`src/rtl/game_pkg.sv`:
```
// Shared types and encodings for the game frame sequencer and its helpers.
package game_pkg;

  typedef enum logic [1:0] {
    G_READY = 2'd0,
    G_PLAY  = 2'd1,
    G_OVER  = 2'd2
  } game_state_t;

  typedef enum logic [1:0] {
    F_WAIT = 2'd0,
    F_PHYS = 2'd1,
    F_COLL = 2'd2,
    F_REND = 2'd3
  } frame_state_t;

  localparam logic [1:0] DIR_NONE  = 2'b00;
  localparam logic [1:0] DIR_LEFT  = 2'b01;
  localparam logic [1:0] DIR_RIGHT = 2'b10;

  localparam int TICK_DIV_DEFAULT = 4;

  // Opposing buttons cancel out so physics never sees a contradictory move.
  function automatic logic [1:0] decode_dir(input logic l, input logic r);
    logic [1:0] d;
    case ({l, r})
      2'b10:   d = DIR_LEFT;
      2'b01:   d = DIR_RIGHT;
      default: d = DIR_NONE;
    endcase
    return d;
  endfunction

endpackage

```
`src/rtl/game_frame_sequencer_if.sv`:
```
// Button inputs, stage handshakes and status outputs of the frame sequencer.
interface game_frame_sequencer_if #(
  parameter int FRAME_W = 16
);
  logic               left;
  logic               right;
  logic               phys_done;
  logic               coll_done;
  logic               fell;
  logic               render_done;
  logic               phys_start;
  logic               coll_start;
  logic               render_start;
  logic [1:0]         move_dir;
  logic               playing;
  logic               game_over;
  logic [FRAME_W-1:0] frame_cnt;
  logic               overrun;

  modport master (
    input  left, right, phys_done, coll_done, fell, render_done,
    output phys_start, coll_start, render_start, move_dir,
           playing, game_over, frame_cnt, overrun
  );

  modport slave (
    output left, right, phys_done, coll_done, fell, render_done,
    input  phys_start, coll_start, render_start, move_dir,
           playing, game_over, frame_cnt, overrun
  );
endinterface

```
`src/rtl/tick_divider.sv`:
```
// Free-running frame tick generator: one-cycle pulse every TICK_DIV clocks.
module tick_divider
  import game_pkg::*;
#(
  parameter int TICK_DIV = TICK_DIV_DEFAULT
) (
  input  logic clk,
  input  logic reset,
  output logic tick
);

  localparam int CNT_W = $clog2(TICK_DIV);
  localparam logic [CNT_W-1:0] LAST = CNT_W'(TICK_DIV - 1);

  logic [CNT_W-1:0] cnt_q;
  logic [CNT_W-1:0] cnt_d;

  // Count 0..TICK_DIV-1 and wrap.
  always_comb begin
    cnt_d = cnt_q + CNT_W'(1);
    if (cnt_q == LAST) cnt_d = '0;
  end

  // Counter register.
  always_ff @(posedge clk or posedge reset) begin
    if (reset) cnt_q <= '0;
    else       cnt_q <= cnt_d;
  end

  assign tick = (cnt_q == LAST);

endmodule

```
`src/rtl/game_frame_sequencer.sv`:
```
// Frame scheduler: runs physics -> collision -> render once per tick and owns
// the READY / PLAY / OVER game state.
module game_frame_sequencer
  import game_pkg::*;
#(
  parameter int TICK_DIV = TICK_DIV_DEFAULT,
  parameter int FRAME_W  = 16
) (
  input  logic                   clk,
  input  logic                   reset,
  game_frame_sequencer_if.master bus
);

  logic tick;

  frame_state_t       frame_q, frame_d;
  game_state_t        game_q, game_d;
  logic [1:0]         dir_q, dir_d;
  logic [FRAME_W-1:0] cnt_q, cnt_d;
  logic               ovr_q, ovr_d;
  logic               play_frame_q, play_frame_d;
  logic               phys_start_q, phys_start_d;
  logic               coll_start_q, coll_start_d;
  logic               render_start_q, render_start_d;
  logic               any_btn;

  tick_divider #(.TICK_DIV(TICK_DIV)) u_tick (
    .clk  (clk),
    .reset(reset),
    .tick (tick)
  );

  assign any_btn = bus.left | bus.right;

  // Next-state for both FSMs; they share the accepted-tick and done conditions.
  always_comb begin
    frame_d      = frame_q;
    game_d       = game_q;
    dir_d        = dir_q;
    cnt_d        = cnt_q;
    ovr_d        = ovr_q;
    play_frame_d = play_frame_q;

    // A tick while a frame is still in flight is dropped and remembered.
    if (tick && (frame_q != F_WAIT)) ovr_d = 1'b1;

    case (frame_q)
      F_WAIT: begin
        if (tick) begin
          dir_d = decode_dir(bus.left, bus.right);
          case (game_q)
            G_READY: if (any_btn) begin
              game_d = G_PLAY;
              cnt_d  = '0;
            end
            G_OVER:  if (any_btn) game_d = G_READY;
            default: ;
          endcase
          if (game_d == G_PLAY) begin
            frame_d      = F_PHYS;
            play_frame_d = 1'b1;
          end else begin
            frame_d      = F_REND;
            play_frame_d = 1'b0;
          end
        end
      end
      F_PHYS: if (bus.phys_done && !phys_start_q) frame_d = F_COLL;
      F_COLL: if (bus.coll_done && !coll_start_q) begin
        frame_d = F_REND;
        if (bus.fell && (game_q == G_PLAY)) game_d = G_OVER;
      end
      F_REND: if (bus.render_done && !render_start_q) begin
        frame_d = F_WAIT;
        if (play_frame_q) cnt_d = cnt_q + FRAME_W'(1);
      end
      default: frame_d = F_WAIT;
    endcase

    // Strobes fire only in the first cycle of each stage state.
    phys_start_d   = (frame_d == F_PHYS) && (frame_q != F_PHYS);
    coll_start_d   = (frame_d == F_COLL) && (frame_q != F_COLL);
    render_start_d = (frame_d == F_REND) && (frame_q != F_REND);
  end

  // State and output registers; reset aborts any frame in flight.
  always_ff @(posedge clk or posedge reset) begin
    if (reset) begin
      frame_q        <= F_WAIT;
      game_q         <= G_READY;
      dir_q          <= DIR_NONE;
      cnt_q          <= '0;
      ovr_q          <= 1'b0;
      play_frame_q   <= 1'b0;
      phys_start_q   <= 1'b0;
      coll_start_q   <= 1'b0;
      render_start_q <= 1'b0;
    end else begin
      frame_q        <= frame_d;
      game_q         <= game_d;
      dir_q          <= dir_d;
      cnt_q          <= cnt_d;
      ovr_q          <= ovr_d;
      play_frame_q   <= play_frame_d;
      phys_start_q   <= phys_start_d;
      coll_start_q   <= coll_start_d;
      render_start_q <= render_start_d;
    end
  end

  assign bus.phys_start   = phys_start_q;
  assign bus.coll_start   = coll_start_q;
  assign bus.render_start = render_start_q;
  assign bus.move_dir     = dir_q;
  assign bus.playing      = (game_q == G_PLAY);
  assign bus.game_over    = (game_q == G_OVER);
  assign bus.frame_cnt    = cnt_q;
  assign bus.overrun      = ovr_q;

endmodule

```
`src/flat_wrapper.sv`:
```
// flat-port wrapper written by rule: the top's interface ports become plain ports
module game_frame_sequencer_flat import game_pkg::*;
#(
  parameter int TICK_DIV = TICK_DIV_DEFAULT,
  parameter int FRAME_W  = 16
)
  (clk, reset, bus_left, bus_right, bus_phys_done, bus_coll_done, bus_fell, bus_render_done, bus_phys_start, bus_coll_start, bus_render_start, bus_move_dir, bus_playing, bus_game_over, bus_frame_cnt, bus_overrun);
  game_frame_sequencer_if #(.FRAME_W(FRAME_W)) bus_i ();
  input  logic clk;
  input  logic reset;
  input wire logic [$bits(bus_i.left)-1:0] bus_left;
  input wire logic [$bits(bus_i.right)-1:0] bus_right;
  input wire logic [$bits(bus_i.phys_done)-1:0] bus_phys_done;
  input wire logic [$bits(bus_i.coll_done)-1:0] bus_coll_done;
  input wire logic [$bits(bus_i.fell)-1:0] bus_fell;
  input wire logic [$bits(bus_i.render_done)-1:0] bus_render_done;
  output wire logic [$bits(bus_i.phys_start)-1:0] bus_phys_start;
  output wire logic [$bits(bus_i.coll_start)-1:0] bus_coll_start;
  output wire logic [$bits(bus_i.render_start)-1:0] bus_render_start;
  output wire logic [$bits(bus_i.move_dir)-1:0] bus_move_dir;
  output wire logic [$bits(bus_i.playing)-1:0] bus_playing;
  output wire logic [$bits(bus_i.game_over)-1:0] bus_game_over;
  output wire logic [$bits(bus_i.frame_cnt)-1:0] bus_frame_cnt;
  output wire logic [$bits(bus_i.overrun)-1:0] bus_overrun;
  assign bus_i.left = bus_left;
  assign bus_i.right = bus_right;
  assign bus_i.phys_done = bus_phys_done;
  assign bus_i.coll_done = bus_coll_done;
  assign bus_i.fell = bus_fell;
  assign bus_i.render_done = bus_render_done;
  assign bus_phys_start = bus_i.phys_start;
  assign bus_coll_start = bus_i.coll_start;
  assign bus_render_start = bus_i.render_start;
  assign bus_move_dir = bus_i.move_dir;
  assign bus_playing = bus_i.playing;
  assign bus_game_over = bus_i.game_over;
  assign bus_frame_cnt = bus_i.frame_cnt;
  assign bus_overrun = bus_i.overrun;
  game_frame_sequencer #(.TICK_DIV(TICK_DIV), .FRAME_W(FRAME_W)) u_core (.clk(clk), .reset(reset), .bus(bus_i));
endmodule
```
`config.mk`:
```
export PLATFORM = asap7
export DESIGN_NAME = game_frame_sequencer_flat
export DESIGN_NICKNAME = d
export VERILOG_FILES = /design/src/rtl/game_pkg.sv /design/src/rtl/game_frame_sequencer_if.sv /design/src/rtl/tick_divider.sv /design/src/rtl/game_frame_sequencer.sv /design/src/flat_wrapper.sv
export SDC_FILE = /design/constraint.sdc
export NUM_CORES = 1
export LEC_CHECK = 0
export BUFFER_PORTS_ARGS = -buffer_cell BUFx2_ASAP7_75t_R
export CAP_MARGIN = 25
export CORE_MARGIN = 1
export CORE_UTILIZATION = 40
export CORNER = BC
export CTS_BUF_LIST = BUFx4_ASAP7_75t_R BUFx8_ASAP7_75t_R
export DETAILED_ROUTE_END_ITERATION = 8
export PLACE_DENSITY = 0.6
export SYNTH_ARGS = -nofsm -noshare
export SYNTH_HDL_FRONTEND = slang
export SYNTH_SLANG_ARGS = --single-unit
```
`constraint.sdc`:
```
# times in ps, capacitances in fF
create_clock -name clk -period 290 [get_ports clk]
set_input_delay 14.5 -clock clk [delete_from_list [all_inputs] [get_ports clk]]
set_output_delay 14.5 -clock clk [all_outputs]
set_load 1 [all_outputs]
```
==> After elaboration in Yosys (flattened, before gate mapping) <==
Cells that the tools add are included.
W data, S select, Z words.
{ "totals": {"reg_bits": 29, "input_bits": 8, "output_inout_bits": 24, "wordCells": 78} }
{ "op_classes": {"add_sub_neg": 2, "eq_ne": 22, "n_mux": 24, "bitwise_logic": 1, "n_reduce_logical": 19} }
{ "op_table": {"columns": ["operator", "n"], "rows": [
  ["$mux W16", 5],
  ["$pmux W16 S2", 1],
  ["$mux W2", 13],
  ["$add A16 B1 Y16 const B", 1],
  ["$eq A2 B2 Y1 const B", 7],
  ["$ne A2 B1 Y1 const B", 7],
  ["$pmux W2 S2", 3],
  ["$eq A2 B1 Y1 const B", 5],
  ["$logic_and A1 B1 Y1", 8],
  ["$pmux W2 S4", 1],
  ["$ne A2 B2 Y1 const B", 3],
  ["$reduce_and A6 Y1", 1],
  ["$reduce_bool A2 Y1", 3],
  ["$logic_not A2 Y1", 2],
  ["$reduce_and A4 Y1", 1],
  ["$logic_not A1 Y1", 3],
  ["$add A2 B1 Y2 const B", 1],
  ["$reduce_and A2 Y1", 1],
  ["$mux W1", 1],
  ["$or A1 B1 Y1", 1]
]} }

==> Logic depth before layout (Yosys ltp) <==
Gate-level depths: netlist of run 1.
{ "logic_depth": {"word_depth": 11, "ltp_mapped": 6, "ltp_nobuf": 5} }

==> Cells and area by module <==
A second synthesis of run 1 with hierarchy kept.
{ "unflattened": {"hier_cells": 180, "area_unflattened_um2": 25.384} }
{ "modules_own_cells": {"columns": ["module", "n_inst", "cells_each", "area_per_inst_um2", "seq_area_each_um2"], "rows": [
  ["game_frame_sequencer", 1, 174, 24.276, 10.235],
  ["tick_divider", 1, 6, 1.108, 0.758]
]} }

==> Worst setup path after synthesis of run 1 <==
OpenSTA, ideal clock, no wires.
{ "synth_path": {"path_kind": "register to register", "from": "register u_core.game_q[0]", "to": "register u_core.cnt_q[4] (netlist: u_core.bus.frame_cnt[4])", "setup_time_ps": 14.6, "t_arrival_ps": 179.6, "required_time_ps": 275.4, "slack_ps": 95.8, "path_stages_with_launch": 7, "n_path_buf": 1, "synth_period_minus_slack_ps": 194.2, "cell_sequence": "DFFASRHQNx1 OA211x2 NAND3x2 AO21x1 BUFx3 XNOR2x2 AND2x2"} }
{ "synth_between": {"elab_chain_len": 3} }
{ "synth_rtl": {"columns": ["item", "line", "text"], "rows": [
  ["start: declaration", "game_frame_sequencer.sv:17", "game_state_t game_q, game_d;"],
  ["start signal: assignment", "game_frame_sequencer.sv:100", "game_q <= game_d;"],
  ["$logic_not A2 Y1", "game_frame_sequencer.sv:51", "case (game_q)"],
  ["$ne A2 B2 Y1 (no line)", null, null],
  ["$reduce_and A6 Y1 (no line)", null, null],
  ["end signal: assignment", "game_frame_sequencer.sv:102", "cnt_q <= cnt_d;"],
  ["end: declaration", "game_frame_sequencer.sv:19", "logic [FRAME_W-1:0] cnt_q, cnt_d;"]
]} }
No other way between the ends.
A chain may end at the register's enable or synchronous reset.

==> Worst setup path in the final report of run 1 <==
{ "layout_path": {"from": "register u_core.game_q[0]", "to": "register u_core.cnt_q[12] (netlist: u_core.bus.frame_cnt[12])"} }
Same word-level chain as after synthesis.

==> results of run 1 <==
placed cells by master, fill, tap and decap left out, types with 6 or more instances in the layout:
master / n
AND2x2: 9
BUFx4: 6
INVx1: 30
NOR2x1: 6
TIEHIx1: 29
AND3x1: 8
OR3x1: 6
NAND2x1: 7
BUFx2: 36
AO21x1: 15
OAI21x1: 8
DFFASRHQNx1: 29
power by group through the flow:
stage	combinational [mW]	sequential, mW	clock [mW]
3_5_place_dp	0.138	0.203	0
3_3_place_gp	0.137	0.202	0
5_1_grt	0.146	0.202	0.120
6_report	0.139	0.199	0.113
4_1_cts	0.140	0.199	0.115
2_1_floorplan	0.102	0.198	0
per-layer routing:
metal / vias up / GRT usage, %
M1: 606 / -
M2: 865 / 12.4
M3: 73 / 11.0
M4: 25 / 2.73
M5: 0 / 2.13
M6: 0 / 0
M7: - / 0
flip-flops by register name, summed over array words and instances, names as in the netlist:
register and count:
u_core.bus.frame_cnt 16, u_core.bus.move_dir 2, u_core.frame_q 2, u_core.game_q 2, u_core.u_tick.cnt_q 2, u_core.bus.coll_start 1, u_core.bus.overrun 1, u_core.bus.phys_start 1
u_core.bus.render_start 1, u_core.play_frame_q 1
worst max-delay path: cells and delay by family, from the launching register on:
| kind | cells | cell delay (ps) |
|---|---|---|
| AND/OR/NAND/NOR | 2 | 40 |
| flip-flops | 1 | 58 |
| AO/OA/AOI/OAI | 2 | 63 |
| XOR/XNOR | 1 | 24 |
| buffers and inverters | 1 | 27 |
cell usage after synthesis:
library cell | n | area share [%]
DFFASRHQNx1 | 29 | 49
AND3x1 | 8 | 3.1
AND4x1 | 2 | 0.92
OR5x1 | 4 | 2.1
INVx2 | 1 | 0.26
TIEHIx1 | 1 | 0.20
OAI21x1 | 8 | 4.2
NOR2x1 | 6 | 2.4
OA21x2 | 1 | 0.46
OA211x2 | 3 | 1.6
NAND2x1 | 7 | 2.8
OR3x1 | 6 | 2.4
XNOR2x2 | 4 | 2.9
OR3x2 | 1 | 0.46
OR4x2 | 1 | 0.52
AOI22x1 | 1 | 0.66
INVx1 | 30 | 5.9
BUFx3 | 2 | 0.79
AND3x2 | 1 | 0.46
OR2x2 | 3 | 1.2
BUFx6f | 1 | 0.66
AO21x2 | 1 | 0.46
AO21x1 | 15 | 5.9
AND2x2 | 9 | 3.5
XNOR2x1 | 2 | 1.6
NAND3x2 | 1 | 1.3
AOI221x1 | 1 | 0.92
AOI21x1 | 2 | 1.0
OR4x1 | 2 | 0.92
BUFx2 | 1 | 0.33
XOR2x2 | 1 | 0.72
metrics by stage:
| step | setup WS (ps) | total power [mW] | hold slack, ps | area [µm²] | util, % |
|---|---|---|---|---|---|
| 6_report | 60.5 | 0.451 | 0.634 | 28.1 | 52.2 |
| 5_1_grt | 54.3 | 0.469 | 0.0641 | 28.1 | 52.2 |
| 4_1_cts | 62.8 | 0.454 | 0.168 | 28.1 | 52.2 |
| 3_5_place_dp | 65.4 | 0.341 | 30.8 | 27.0 | 50.0 |
| 3_3_place_gp | 68.2 | 0.339 | 31.0 | 27.0 | 50.0 |
| 2_1_floorplan | 95.8 | 0.300 | 16.6 | 23.5 | - |
area by class of cell:
cell class	count	area share, %
Tap cell	54	5.60
Multi-Input combinational cell	90	33.5
Sequential cell	29	39.1
Inverter	31	4.87
Timing Repair Buffer	37	9.64
Clock buffer	7	2.80
Tie cell	29	4.51
how the worst min path moves through the flow:
stage	start	endpoint	slack (ps)	cells past startpoint
floorplan	bus_phys_done	u_core.bus.coll_start	17	1
global placement	bus_phys_done	u_core.bus.coll_start	31	2
detailed placement	bus_phys_done	u_core.bus.coll_start	31	2
CTS	bus_right	u_core.bus.move_dir[1]	0.2	4
global route	bus_right	u_core.bus.move_dir[1]	0.06	4
finish	bus_right	u_core.bus.move_dir[1]	0.6	4
cells by family (layout without fill, tap and decap cells):
family	Yosys count	count (layout)	share of synthesized area (%)
flops	29	29	49.4
xor+xnor	7	7	5.18
compound gates	32	32	15.2
simple gates	51	51	22.0
other cells	1	29	0.197
buf+inv	35	75	7.93
repair_timing:
item	CTS	global route
resized for setup	0	0
endpoints found under the hold margin	4	0
hold buffers	5	0
setup buffers	0	0
==> impl_metrics.env, run 1 <==
export IMPL_regToRegStartpoint="u_core.game_q[0]"
export IMPL_required_ps=316
export IMPL_insertion_delay_ps=39
export IMPL_syn_to_final_growth_pct=26.6
export IMPL_ys_ff_latch=29
export IMPL_final_antenna_net_count=0
export IMPL_syn_inst=155
export IMPL_worst_setup_path_type="flip-flop to flip-flop"
export IMPL_slowest_delay_ps=58
export IMPL_yosysUniqueCellTypes=31
export IMPL_hold_class="primary input to flip-flop"
export IMPL_die_area_um2=89.4
export IMPL_cts_htree_levels=2
export IMPL_reg2reg_depth=6
export IMPL_p_int_mw=0.303
export IMPL_dp_final_hpwl_um=295
export IMPL_die_w_um=9.46
export IMPL_power_density_mw_per_mm2=16000
export IMPL_endpoint="u_core.bus.frame_cnt[12]"
export IMPL_cts_buffers=5
export IMPL_viasPerCell=5.66
export IMPL_place_inst=265
export IMPL_io_buffers=31
export IMPL_max_cap_viol_count=0
export IMPL_die_height_um=9.46
export IMPL_fin_tns_setup_ps=0
export IMPL_fmax_mhz=4360
export IMPL_route_final_wire_length_um=381
export IMPL_netlist_area_um2=22.2
export IMPL_drt_iter0_drc=31
export IMPL_worstPathMaxFanout=13
export IMPL_power_frac_comb_pct=30.8
export IMPL_layoutNonFillerInstCount=277
export IMPL_rsz0062_at_grt="no"
export IMPL_drc_errors=0
export IMPL_cts_buffer_depth=2
export IMPL_wl_m4_um=29
export IMPL_register_area_um2=11.0
export IMPL_crit_slowest_cell="DFFASRHQNx1"
export IMPL_fin_crit_ps=229
export IMPL_grt_use_total_pct=5.75
export IMPL_cts_sinks=29
export IMPL_ir_drop_mv=2.59
export IMPL_pwr_share_clk_pct=25.0
export IMPL_p_leak_nw=13.6
export IMPL_nets=231
export IMPL_status="finished clean"
export IMPL_cts_root_buf="BUFx4"
export IMPL_rows=27
export IMPL_grt_pass1_wl_um=651
export IMPL_num_io_pins=32
export IMPL_ys_warnings_count=1
export IMPL_gp_congestion=0.492
export IMPL_grt_pass1_vias=1502
export IMPL_max_slew_margin_pct=44.5
export IMPL_multi_input_area_um2=9.43
export IMPL_crit_start="u_core.game_q[0]"
export IMPL_dr_wl_m3_um=191
export IMPL_sw_frac_of_total_pct=32.9
export IMPL_wl_m2_um=145
export IMPL_finalHoldViolCount=0
export IMPL_vias=1569
export IMPL_clkTransAtPathRegs_ps=14
export IMPL_drive_gt1_share_pct=31.8
export IMPL_critPathCaptureType="flip-flop"
export IMPL_rrSetupSlack_ps=61
export IMPL_arrival_ps=255
export IMPL_wl_per_cell_um=1.38
export IMPL_dr_pass1_iters=2
export IMPL_p_switching_mw=0.148
export IMPL_initial_utilization_pct=41.2
export IMPL_regToRegEndpoint="u_core.bus.frame_cnt[12]"
export IMPL_routed_top_layer="M5"
export IMPL_ys_seq_area_share_pct=49.4
export IMPL_grt_start_max_net_pins=30
export IMPL_fillers=298
export IMPL_pwr_share_seq_pct=44.2
export IMPL_slew_viol_final=0
export IMPL_antennaDiodeCount=0
export IMPL_start_kind="flip-flop"
export IMPL_worstMarginPinSlew_ps=178
export IMPL_setup_viol=0
export IMPL_path_cells="OA211x2, NAND3x2, BUFx3, AO21x1, XNOR2x2, AND2x2"
export IMPL_finClkSkew_ps=2.16
export IMPL_synth_area_per_cell_um2=0.143
export IMPL_cts_tree="built"
export IMPL_grt_overflow_total=0
export IMPL_finalCritPeriodShare_pct=79.1
export IMPL_core_area_um2=53.9
(Power assumes the default switching activity.)
==> run 2: changes to the inputs <==
clock period = 240 ps   (was 290 ps; I/O delays follow)
==> impl_metrics.env, run 2 (synthesis results as in run 1) <==
export IMPL_die_height_um=9.46
export IMPL_vias=1562
export IMPL_grt_pass1_vias=1469
export IMPL_critPathCaptureType="flip-flop"
export IMPL_viasPerCell=5.58
export IMPL_crit_slowest_cell="DFFASRHQNx1"
export IMPL_grt_overflow_total=0
export IMPL_wl_m2_um=150
export IMPL_clkTransAtPathRegs_ps=14
export IMPL_worstMarginPinSlew_ps=177
export IMPL_rows=27
export IMPL_wl_per_cell_um=1.41
export IMPL_largest_reg_flops=16
export IMPL_cts_buffer_depth=2
export IMPL_die_area_um2=89.4
export IMPL_worstPathMaxFanout=16
export IMPL_regToRegEndpoint="u_core.bus.frame_cnt[2]"
export IMPL_drt_iter0_drc=25
export IMPL_insertion_delay_ps=40
export IMPL_fin_crit_ps=213
export IMPL_finalCritPeriodShare_pct=88.9
export IMPL_max_cap_viol_count=0
export IMPL_dr_wl_m3_um=190
export IMPL_post_cts_resized=0
export IMPL_fin_ws_ps=26.6
export IMPL_max_slew_margin_pct=44.7
export IMPL_cts_sinks=29
export IMPL_drive_gt1_share_pct=32.7
export IMPL_worst_setup_path_type="flip-flop to flip-flop"
export IMPL_grt_start_max_net_pins=30
export IMPL_gp_congestion=0.524
export IMPL_status="finished clean"
export IMPL_fillers=311
export IMPL_cts_tree="built"
export IMPL_grt_use_total_pct=5.79
export IMPL_finalHoldViolCount=0
export IMPL_required_ps=266
export IMPL_min_from="bus_right"
export IMPL_setup_viol=0
export IMPL_start_kind="flip-flop"
export IMPL_drc_errors=0
export IMPL_io_buffers=31
export IMPL_cts_buffers=5
export IMPL_antennaDiodeCount=0
export IMPL_fmax_mhz=4690
export IMPL_initial_utilization_pct=41.2
export IMPL_route_final_wire_length_um=395
export IMPL_hold_class="primary input to flip-flop"
export IMPL_ir_drop_mv=2.88
export IMPL_fin_tns_setup_ps=0
export IMPL_power_density_mw_per_mm2=18900
export IMPL_finClkSkew_ps=2.35
export IMPL_cts_htree_levels=2
export IMPL_dp_final_hpwl_um=297
export IMPL_gr_usage_m3_pct=11.3
export IMPL_p_total_mw=0.534
export IMPL_dr_pass1_iters=2
export IMPL_slowest_delay_ps=54
export IMPL_final_util_pct=52.4
export IMPL_layoutNonFillerInstCount=280
export IMPL_cts_root_buf="BUFx4"
export IMPL_final_cell_mix="37 x BUFx2, 30 x INVx1, 29 x DFFASRHQNx1, 29 x TIEHIx1, 15 x AO21x1"
export IMPL_final_antenna_net_count=0
export IMPL_layout_commonest_cell="BUFx2"
export IMPL_m4_usage_pct=2.64
export IMPL_p_leak_nw=13.7
export IMPL_regToRegStartpoint="u_core.game_q[1]"
export IMPL_m2_usage_pct=11.8
export IMPL_num_io_pins=32
export IMPL_nets=233
export IMPL_grt_pass1_wl_um=649
export IMPL_grt_busiest_layer="M2"
export IMPL_holdPathEnd="u_core.bus.frame_cnt[5]"
export IMPL_cts_setup_buffers=0
export IMPL_reg2reg_depth=6
export IMPL_dpl_instance_area_um2=27.1
export IMPL_slew_viol_final=0
export IMPL_core_area_um2=53.9
export IMPL_path_cells="OA211x2, NAND3x2, BUFx3, AO21x1, OR2x2, AND3x1"
export IMPL_arrival_ps=240
export IMPL_hold_depth=3
export IMPL_rrSetupSlack_ps=27
export IMPL_holdWs_ps=1.13
export IMPL_place_inst=266
export IMPL_rsz0062_at_grt="no"
export IMPL_syn_to_final_growth_pct=27.0
export IMPL_wl_m4_um=31
export IMPL_place_ws_ps=29.8
export IMPL_fin_area_um2=28.2
export IMPL_die_w_um=9.46
-- run 2: changes by cell type in the layout (fill, tap and decap cells not counted), sizes merged --
cell  delta
INV      +2
BUF      +1
-- run 2: layer usage --
layer | share of wire, % | up-vias
M6 | 0 | 0
M7 | 0 | -
M2 | 38 | 843
M4 | 7.8 | 28
M1 | - | 611
M3 | 48 | 80
M5 | 5.8 | 0
-- run 2: worst max path at each step --
stage / cells past startpoint / from / endpoint / slack [ps]
floorplan: 6 / u_core.game_q[0] / u_core.bus.frame_cnt[4] / 46
global placement: 6 / u_core.game_q[1] / u_core.bus.frame_cnt[2] / 33
detailed placement: 6 / u_core.game_q[1] / u_core.bus.frame_cnt[2] / 30
CTS: 6 / u_core.game_q[1] / u_core.bus.frame_cnt[2] / 28
global route: 6 / u_core.game_q[1] / u_core.bus.frame_cnt[2] / 21
finish: 6 / u_core.game_q[1] / u_core.bus.frame_cnt[2] / 27
-- run 2: critical path: cells and delay by family, from the launching register on --
kind	cells	cell delay, ps
flops	1	53
buf+inv	1	26
compound gates	2	55
simple gates	3	63
-- run 2: repair_timing --
action,CTS,global route
hold buffers,6,0
endpoints found under the hold margin,6,0
endpoints found under the setup margin,0,0
-- run 2: where the power goes --
| group | internal (mW) | switching (mW) |
|---|---|---|
| clock network | 0.0621 | 0.0632 |
| registers | 0.203 | 0.0374 |
| logic | 0.0843 | 0.0837 |
-- run 2: final cells by class --
| class | instances | area, µm² | area share [%] |
|---|---|---|---|
| sequential | 29 | 11.0 | 38.9 |
| multi-input combinational | 90 | 9.43 | 33.4 |
| timing repair buffer | 39 | 2.87 | 10.2 |
| tap | 54 | 1.57 | 5.58 |
| inverter | 31 | 1.37 | 4.85 |
| tie | 29 | 1.27 | 4.49 |
| clock buffer | 6 | 0.612 | 2.17 |
| clock inverter | 2 | 0.117 | 0.413 |
